[config.mk]
export PLATFORM = asap7
export DESIGN_NAME = ldpc_iter_ctrl
export DESIGN_NICKNAME = d
export VERILOG_FILES = /design/src/rtl/ldpc_iter_ctrl.sv
export SDC_FILE = /design/constraint.sdc
export NUM_CORES = 1
export LEC_CHECK = 0
export BUFFER_PORTS_ARGS = -buffer_cell BUFx2_ASAP7_75t_R
export CORE_MARGIN = 1.2
export CORE_UTILIZATION = 62
export CORNER = TC
export CTS_CLUSTER_DIAMETER = 30
export DETAILED_ROUTE_END_ITERATION = 10
export PLACE_DENSITY = 0.95
export SLEW_MARGIN = 40
export SYNTH_ARGS = -nofsm -noshare
export SYNTH_HDL_FRONTEND = slang
export SYNTH_SLANG_ARGS = --single-unit
[constraint.sdc]
# times in ps, capacitances in fF
create_clock -name clk -period 870 [get_ports clk]
set_input_delay 87 -clock clk [delete_from_list [all_inputs] [get_ports clk]]
set_output_delay 87 -clock clk [all_outputs]
set_load 2 [all_outputs]
[src/rtl/ldpc_iter_ctrl.sv]
// LDPC iteration scheduler: one LOAD sweep, then CN/VN row sweeps with a syndrome check per iteration.
// Define LDPC_ITER_ABORT_EN to add an abort input that ends the decode early, unsuccessfully.
module ldpc_iter_ctrl #(
  parameter int unsigned ITER_BITS = 4,
  parameter int unsigned ROW_BITS  = 3
) (
  input  logic                 clk,
  input  logic                 rst,
  input  logic                 start,
  input  logic [ITER_BITS-1:0] max_iter,
  input  logic [ROW_BITS-1:0]  n_rows,
  input  logic                 syndrome_ok,
`ifdef LDPC_ITER_ABORT_EN
  input  logic                 abort,
`endif
  output logic                 load_en,
  output logic                 cn_en,
  output logic                 vn_en,
  output logic [ROW_BITS-1:0]  row_idx,
  output logic [ITER_BITS-1:0] iter,
  output logic                 busy,
  output logic                 done,
  output logic                 success
);

  typedef enum logic [2:0] {
    S_IDLE  = 3'd0,
    S_LOAD  = 3'd1,
    S_CN    = 3'd2,
    S_VN    = 3'd3,
    S_CHECK = 3'd4,
    S_DONE  = 3'd5
  } state_t;

  state_t               state_q, state_d;
  logic [ROW_BITS-1:0]  n_rows_q, n_rows_d;
  logic [ITER_BITS-1:0] max_iter_q, max_iter_d;
  logic [ROW_BITS-1:0]  row_d;
  logic [ITER_BITS-1:0] iter_d;
  logic                 success_d;
  logic [ROW_BITS-1:0]  row_last_c;
  logic [ITER_BITS-1:0] iter_last_c;

  // Zero limits behave as one row / one iteration.
  always_comb begin
    row_last_c  = (n_rows_q == '0) ? '0 : n_rows_q - ROW_BITS'(1);
    iter_last_c = (max_iter_q == '0) ? '0 : max_iter_q - ITER_BITS'(1);
  end

  always_comb begin
    state_d    = state_q;
    n_rows_d   = n_rows_q;
    max_iter_d = max_iter_q;
    row_d      = row_idx;
    iter_d     = iter;
    success_d  = success;

    case (state_q)
      S_IDLE: begin
        if (start) begin
          n_rows_d   = n_rows;
          max_iter_d = max_iter;
          row_d      = '0;
          iter_d     = '0;
          success_d  = 1'b0;
          state_d    = S_LOAD;
        end
      end
      S_LOAD, S_CN, S_VN: begin
        if (row_idx == row_last_c) begin
          row_d = '0;
          if (state_q == S_LOAD)    state_d = S_CN;
          else if (state_q == S_CN) state_d = S_VN;
          else                      state_d = S_CHECK;
        end else begin
          row_d = row_idx + ROW_BITS'(1);
        end
      end
      S_CHECK: begin
        if (syndrome_ok) begin
          success_d = 1'b1;
          state_d   = S_DONE;
        end else if (iter == iter_last_c) begin
          success_d = 1'b0;
          state_d   = S_DONE;
        end else begin
          iter_d  = iter + ITER_BITS'(1);
          state_d = S_CN;
        end
      end
      S_DONE:  state_d = S_IDLE;
      default: state_d = S_IDLE;
    endcase

`ifdef LDPC_ITER_ABORT_EN
    // Abort overrides every working-state decision, including a passing syndrome.
    if (abort && (state_q != S_IDLE) && (state_q != S_DONE)) begin
      state_d   = S_DONE;
      success_d = 1'b0;
      row_d     = '0;
      iter_d    = iter;
    end
`endif
  end

  // Outputs are registered from the next state so every strobe lines up with its state.
  always_ff @(posedge clk or negedge rst) begin
    if (!rst) begin
      state_q    <= S_IDLE;
      n_rows_q   <= '0;
      max_iter_q <= '0;
      row_idx    <= '0;
      iter       <= '0;
      success    <= 1'b0;
      load_en    <= 1'b0;
      cn_en      <= 1'b0;
      vn_en      <= 1'b0;
      busy       <= 1'b0;
      done       <= 1'b0;
    end else begin
      state_q    <= state_d;
      n_rows_q   <= n_rows_d;
      max_iter_q <= max_iter_d;
      row_idx    <= row_d;
      iter       <= iter_d;
      success    <= success_d;
      load_en    <= (state_d == S_LOAD);
      cn_en      <= (state_d == S_CN);
      vn_en      <= (state_d == S_VN);
      busy       <= (state_d != S_IDLE);
      done       <= (state_d == S_DONE);
    end
  end

endmodule
==> summary.md, run 1 <==
| Metric | Value |
|---|---|
| Status | finished, final reports clean |
| Asr flop ratio synth | 100.0% |
| RR Endpoint | vn_en |
| TritonCTS buffer count | 3 |
| Initial DRC count | 33 |
| Clock Skews | 4.491 ps |
| Fin crit share | 38.01% |
| Cell Chain, Critical Path | XOR2x2, AO32x1, AO221x1, AO221x1, AO21x2, INVx3, OA22x2 |
| H-tree levels | 1 |
| RD Place Congestion | 0.5035 |
| Crit path buffers/inverters | 1 |
| CTS tree | built |
| FF-to-FF setup slack | 539 ps |
| Worst path slowest cell | DFFASRHQNx1 |
| CORE AREA | 33.07 sq um |
| Top FF cell, synth | DFFASRHQNx1 |
| Worst rel slew slack | 67.02% |
| DR pass1 iterations | 4 |
| Worst EP required | 903 ps |
| Total GRT Usage | 7.130% |
| Slew Limit Fails | 0 |
| Port bufs | 23 |
| Antenna diodes | 0 |
| RSZ-0062 raised after global routing | no |
| Number of global-route vias before repair | 1486 |
| Power Dens Cells | 7122 nW/um^2 |
| CTS Root Cell | BUFx2 |
| Slowest stage delay, CP | 92 ps |
| Setup bufs post-CTS | 0 |
| Final Routed Wirelength | 377 microns |
| CTS-repair resized insts | 0 |
| CP most frequent cell | AO221x1 |
| Hold_buf cts | 0 |
| Element type at the critical path end | flip-flop |
| Post-synthesis average cell area | 0.1372 sq um |
| WP data arrival | 364 ps |
| Post-synthesis register bit count | 23 |
| Startpoint types | flip-flop |
| Post-DRT Antenna Nets | 0 |
| Final Hold Viols | 0 |
| Worst IR drop on VDD | 4.455 mV |
| Worst min path class | primary input to async pin |
| Synth unique cells | 34 |
| Worst-Skew Late Latency | 48 ps |
| Clk buf depth | 2 |
| Sequential share of the synthesized area | 40.22% |
| Final setup TNS | 0 ps |
| Max-cap violation count | 0 |
| Slew @ Worst Pin | 105.5 ps |
| Final setup vio count | 0 |
| Final HPWL from detailed placement | 307.4 microns |
| Die height | 8.313 microns |
| Residual DRC | 0 |
| Crit path kind | flip-flop to flip-flop |
| Cell Rows | 21 |
| Area Overhead vs Synth | 16.48% |
| Die area | 69.11 sq um |
| Worst hold margin | 45.10 ps |
| Worst-path fanout max | 7 |
| FF-to-FF path depth | 7 |
| # clock sinks | 23 |
| Initial Util | 65.56% |
| Gate Count Post-Synth | 158 |
| CTS clk-pin slew, worst paths | 38 ps |
| Worst r2r src | iter[1] |
| Grt total ovfl | 0 |
| Static leakage | 16.80 nW |
| Nets | 213 |
| Largest net degree at the start of global routing | 24 |
| Tmin final | 330.7 ps |
| Delay-heaviest family, CP | compound AO/OA/AOI/OAI gates |
| Ratio of cells with drive above 1 in the final layout | 30.85% |
| Via Count | 1584 |
| Mapped cell area | 21.68 sq um |
| First-pass GRT wire length | 642 microns |
| Die width | 8.313 microns |
| Avg WL per Cell | 1.551 microns |
| Vias per cell | 6.519 |
| Ys Warns | 1 |
| Max Clk Rate | 3024 MHz |
| # IOs | 24 |
-- final cells by class --
type	instances	area [sq um]
Tie cell	23	1.006
Inverter	25	1.166
Clock buffer	4	0.2916
Timing Repair Buffer	23	1.677
Multi-Input combinational cell	103	11.17
Fill cell	164	7.815
Tap cell	42	1.225
Sequential cell	23	8.719
-- registers in the layout (all words and copies together) (netlist names), 3 cells and up --
signal	count
n_rows_q	3
max_iter_q	4
row_idx	3
state_q	3
iter	4
-- worst max path at each step --
stage	from	end	cells past startpoint
after floorplan	iter[1]	vn_en	9
after global placement	iter[1]	vn_en	7
after detailed placement	iter[1]	vn_en	7
after CTS	iter[1]	vn_en	7
after global routing	iter[1]	vn_en	7
final	iter[1]	vn_en	7
-- stage by stage --
stage                     util, %  std cells  power [mW]  setup slack (ps)  instance area [sq um]
after floorplan                 -        180      0.1554             573.3                  22.64
after global placement      75.49        239      0.1633             553.5                  24.96
after detailed placement    75.49        239      0.1665             547.6                  24.96
after CTS                   76.37        243      0.1796             540.4                  25.25
after global routing        76.37        243      0.1876             531.5                  25.25
final                       76.37        243      0.1799             539.3                  25.25
-- layout by cell type, fill, tap and decap left out, drive strengths merged, types with 5 or more instances in the layout --
| master | synthesis | routed |
|---|---|---|
| NAND2 | 5 | 5 |
| DFFASRHQN | 23 | 23 |
| TIEHI | 1 | 23 |
| AND3 | 8 | 8 |
| OR3 | 11 | 11 |
| BUF | 6 | 27 |
| AND2 | 11 | 11 |
| NOR2 | 7 | 7 |
| AO21 | 15 | 15 |
| INV | 25 | 25 |
-- worst register-to-register path: stages (launching register included) --
cell and delay, ps:
DFFASRHQNx1 92, XOR2x2 40, AO32x1 29, AO221x1 30, AO221x1 49, AO21x2 42
INVx3 11, OA22x2 23
-- cell usage after synthesis, drive strengths merged (2+ instances only) --
master     number  area [sq um]
AND2           11        0.9623
AND3            8        0.6998
AND4            4        0.4082
AO21           15         1.327
AO211           2        0.4666
AO221           3        0.4374
AO31            2        0.4666
AO32            4        0.4666
AOI21           4        0.4666
AOI211          2        0.3499
BUF             6        0.5832
DFFASRHQN      23         8.719
INV            25         1.166
NAND2           5        0.4374
NOR2            7        0.6124
NOR3            3        0.4811
OA21            3        0.3062
OA211           3        0.3499
OAI21           3        0.3499
OR2             4        0.3499
OR3            11        0.9623
XOR2            2        0.3208
-- report_power, final --
group	internal [mW]	total (mW)	switching, mW
clock network	0.00471	0.0138	0.00911
registers	0.0450	0.0625	0.0175
logic	0.0518	0.104	0.0518
total	0.101	0.180	0.0784
-- metal layers --
layer,vias to the layer above,global-route usage [%],wire length (microns)
M3,85,15.37,197
M4,17,1.935,33
M1,609,-,-
M5,0,2.447,12
M7,-,0,0
M2,873,14.95,133
M6,0,0,0
-- kinds of logic (layout without fill, tap and decap cells) --
| family | Yosys count | count (layout) | synth area share [%] |
|---|---|---|---|
| adders and majority gates | 1 | 1 | 0.6052 |
| and+or+nand+nor | 56 | 56 | 24.41 |
| buffers and inverters | 31 | 52 | 8.070 |
| other | 1 | 23 | 0.2017 |
| xor gates and xnor gates | 3 | 3 | 2.219 |
| AOI/OAI and AO/OA | 43 | 43 | 24.28 |
| DFF | 23 | 23 | 40.22 |
Note: power is estimated with default switching activity, not from simulation.
==> inputs of run 2 (changes only) <==
--- a/config.mk
+++ b/config.mk
@@ -5,13 +5,14 @@
 export SDC_FILE = /design/constraint.sdc
 export NUM_CORES = 1
 export LEC_CHECK = 0
+export ABC_AREA = 1
 export BUFFER_PORTS_ARGS = -buffer_cell BUFx2_ASAP7_75t_R
 export CORE_MARGIN = 1.2
-export CORE_UTILIZATION = 62
+export CORE_UTILIZATION = 58
 export CORNER = TC
 export CTS_CLUSTER_DIAMETER = 30
 export DETAILED_ROUTE_END_ITERATION = 10
-export PLACE_DENSITY = 0.95
+export PLACE_DENSITY = 0.93
 export SLEW_MARGIN = 40
 export SYNTH_ARGS = -nofsm -noshare
 export SYNTH_HDL_FRONTEND = slang
==> constraint.sdc (replaced) <==
# times in ps, capacitances in fF
create_clock -name clk -period 320 [get_ports clk]
set_input_delay 32 -clock clk [delete_from_list [all_inputs] [get_ports clk]]
set_output_delay 32 -clock clk [all_outputs]
set_load 2 [all_outputs]
==> summary.md, run 2 <==
| Metric | Value |
|---|---|
| Status | finished, final reports clean |
| Final Routed Wirelength | 372 microns |
| Top post-synthesis cells by area | DFFASRHQNx1 36%, OAI21x1 7.7%, NAND2x1 7.2% |
| Post-synthesis average cell area | 0.1327 sq um |
| Nets | 256 |
| Power Internal | 0.2861 mW |
| Area Overhead vs Synth | 20.72% |
| Residual DRC | 0 |
| Total GRT Usage | 6.441% |
| XOR/XNOR Fraction of Synth Area | 4.745% |
| Largest family of logic cells by synthesized area | simple AND/OR/NAND/NOR gates |
| WP data arrival | 341 ps |
| Cell Rows | 23 |
| Post-synth top cells | 23 x DFFASRHQNx1, 23 x INVx1, 20 x NAND2x1, 17 x NOR2x1, 16 x OAI21x1 |
| RD Place Congestion | 0.4858 |
| Final setup vio count | 0 |
| Slew Limit Fails | 0 |
| RSZ-0062 raised after global routing | yes |
| Slew @ Worst Pin | 99.71 ps |
| Initial DRC count | 14 |
| Compound-Gate Fraction of Synth Area | 19.10% |
| Synth unique cells | 25 |
| Die height | 8.869 microns |
| Worst EP required | 349 ps |
| Simple-Gate Fraction of Synth Area | 29.97% |
| Die area | 78.66 sq um |
| First-pass GRT wire length | 652 microns |
| Sw Share | 51.04% |
| CTS clk-pin slew, worst paths | 39 ps |
| Avg WL per Cell | 1.283 microns |
| Fin crit share | 97.28% |
| Post-DRT Antenna Nets | 0 |
| Worst-path fanout max | 7 |
| Area of placed instances | 28.08 sq um |
| FF-to-FF setup slack | 9 ps |
| DR pass1 iterations | 2 |
| Post-synthesis adder-cell area fraction | 0% |
| Post-synthesis register bit count | 23 |
| CP most frequent cell | OAI21x1 |
| Clk buf depth | 2 |
| CORE AREA | 39.91 sq um |
| TritonCTS buffer count | 3 |
| Grt total ovfl | 0 |
| Most frequent cells in the layout | 36 x BUFx2, 23 x DFFASRHQNx1, 23 x TIEHIx1, 22 x INVx1, 20 x NAND2x1 |
| Max Clk Rate | 3212 MHz |
| Via Count | 1626 |
| Top FF cell, synth | DFFASRHQNx1 |
| Startpoint types | flip-flop |
| Crit path kind | flip-flop to flip-flop |
| Slowest stage delay, CP | 97 ps |
| Static leakage | 20.33 nW |
| Sequential share of the synthesized area | 35.92% |
| Port bufs | 23 |
| Power Dens Cells | 19940 nW/um^2 |
| Clock Power Share | 6.5% |
| Commonest non-fill, non-tap cell in the layout | BUFx2 |
| Antenna diodes | 0 |
| Worst path slowest cell | DFFASRHQNx1 |
| Seq pwr share | 24.4% |
| Yosys top cell by area | DFFASRHQNx1 |
| Worst rel slew slack | 68.84% |
| Element type at the critical path end | flip-flop |
| Cell Chain, Critical Path | NAND2x2, OAI21x1, XOR2x2, OAI21x1, OAI21x1, OAI21x1, BUFx3, OAI21x1 |
| Largest net degree at the start of global routing | 24 |
| H-tree levels | 1 |
| Clock Skews | 5.189 ps |
| Initial Util | 60.83% |
| Final setup margin | 8.700 ps |
| Vias per cell | 5.607 |
| Crit path buffers/inverters | 1 |
| Final Hold Viols | 0 |
| Area share of the largest cell type after synthesis | 35.92% |
| Design Area, Final | 29.31 sq um |
| Ratio of cells with drive above 1 in the final layout | 35.25% |
| Gate Count Post-Synth | 183 |
| Pre-CTS WS | 9.243 ps |
| CTS tree | built |
| Worst-Skew Late Latency | 49 ps |
| Number of global-route vias before repair | 1500 |
| Sw power | 0.2983 mW |
| # clock sinks | 23 |
| Worst IR drop on VDD | 7.433 mV |
| Gate power share | 69.0% |
| Max-cap violation count | 0 |
| # IOs | 24 |
| Delay-heaviest family, CP | compound AO/OA/AOI/OAI gates |
| Worst min path class | primary input to async pin |
| Mapped cell area | 24.28 sq um |
| Die width | 8.869 microns |
| Worst hold margin | 5.634 ps |
| Tmin final | 311.3 ps |
| Final HPWL from detailed placement | 301.7 microns |
| Ys Warns | 1 |
| CTS Root Cell | BUFx2 |
| Asr flop ratio synth | 100.0% |
| Top flop regs | iter x4, max_iter_q x4 |
-- run 2: changes by cell type after synthesis, moves of 6 or more --
cell     before  now
AOI21x1       4   12
NOR2x1        7   17
NAND2x2       0    7
OAI21x1       3   16
NAND2x1       5   20
OR3x1        11    0
NOR2x2        0    9
AND2x2       11    5
-- run 2: layout make-up --
| cell class | instances | area, sq um |
|---|---|---|
| multi-input cells | 119 | 13.06 |
| fillers | 220 | 10.60 |
| flip-flops and latches | 23 | 8.719 |
| repair buffers | 43 | 3.295 |
| inverters | 32 | 1.589 |
| well taps | 46 | 1.341 |
| tie cells | 23 | 1.006 |
| clock buffers | 4 | 0.2916 |
-- run 2: what timing repair did --
item,in CTS,in global routing
hold buffers,9,0
setup buffers,0,3
hold endpoints to repair,31,0
resized for setup,0,1
setup endpoints to repair,0,5
-- run 2: cell families (layout without fill, tap and decap cells) --
kind of cell	count (synthesis)	after routing
other cells	1	23
flops	23	23
xor+xnor	7	7
compound gates	42	42
buf+inv	40	79
simple gates	70	70
-- run 2: per-layer routing --
metal | wire length (microns) | global-route usage (%) | vias up
M7 | 0 | 0 | -
M4 | 36 | 2.206 | 19
M2 | 130 | 13.47 | 860
M3 | 185 | 13.15 | 89
M6 | 0 | 0 | 0
M1 | - | - | 658
M5 | 20 | 2.627 | 0
-- run 2: through the flow --
stage	instances	setup TNS, ps	power [mW]	utilization (%)
after global placement	274	0	0.5357	70.37
after global routing	290	-0.2897	0.6101	73.44
after floorplan	205	0	0.5078	-
after detailed placement	274	0	0.5411	70.37
after CTS	287	0	0.5797	72.74
final	290	0	0.5844	73.44
-- run 2: power by group through the flow --
stage	combinational [mW]	sequential, mW	clock, mW
after floorplan	0.369	0.139	0
after global placement	0.391	0.145	0
after detailed placement	0.396	0.146	0
after CTS	0.398	0.143	0.0384
after global routing	0.425	0.145	0.0405
final	0.404	0.143	0.0381
-- run 2: worst paths after layout --
check                               from           to  cells past startpoint
setup / recovery           max_iter_q[2]      iter[2]                      8
hold / removal                       rst   row_idx[0]                      2
setup reg to reg           max_iter_q[2]      iter[2]                      8
hold reg to reg                  success      success                      1
max in group asynchronous            rst      iter[1]                      2
min in group clk               n_rows[2]  n_rows_q[2]                      3
-- run 2: worst register-to-register path, stage delays in order (launching register included) --
cell         delay [ps]
DFFASRHQNx1          97
NAND2x2              26
OAI21x1              13
XOR2x2               38
OAI21x1              13
OAI21x1              27
OAI21x1              34
BUFx3                32
OAI21x1              12
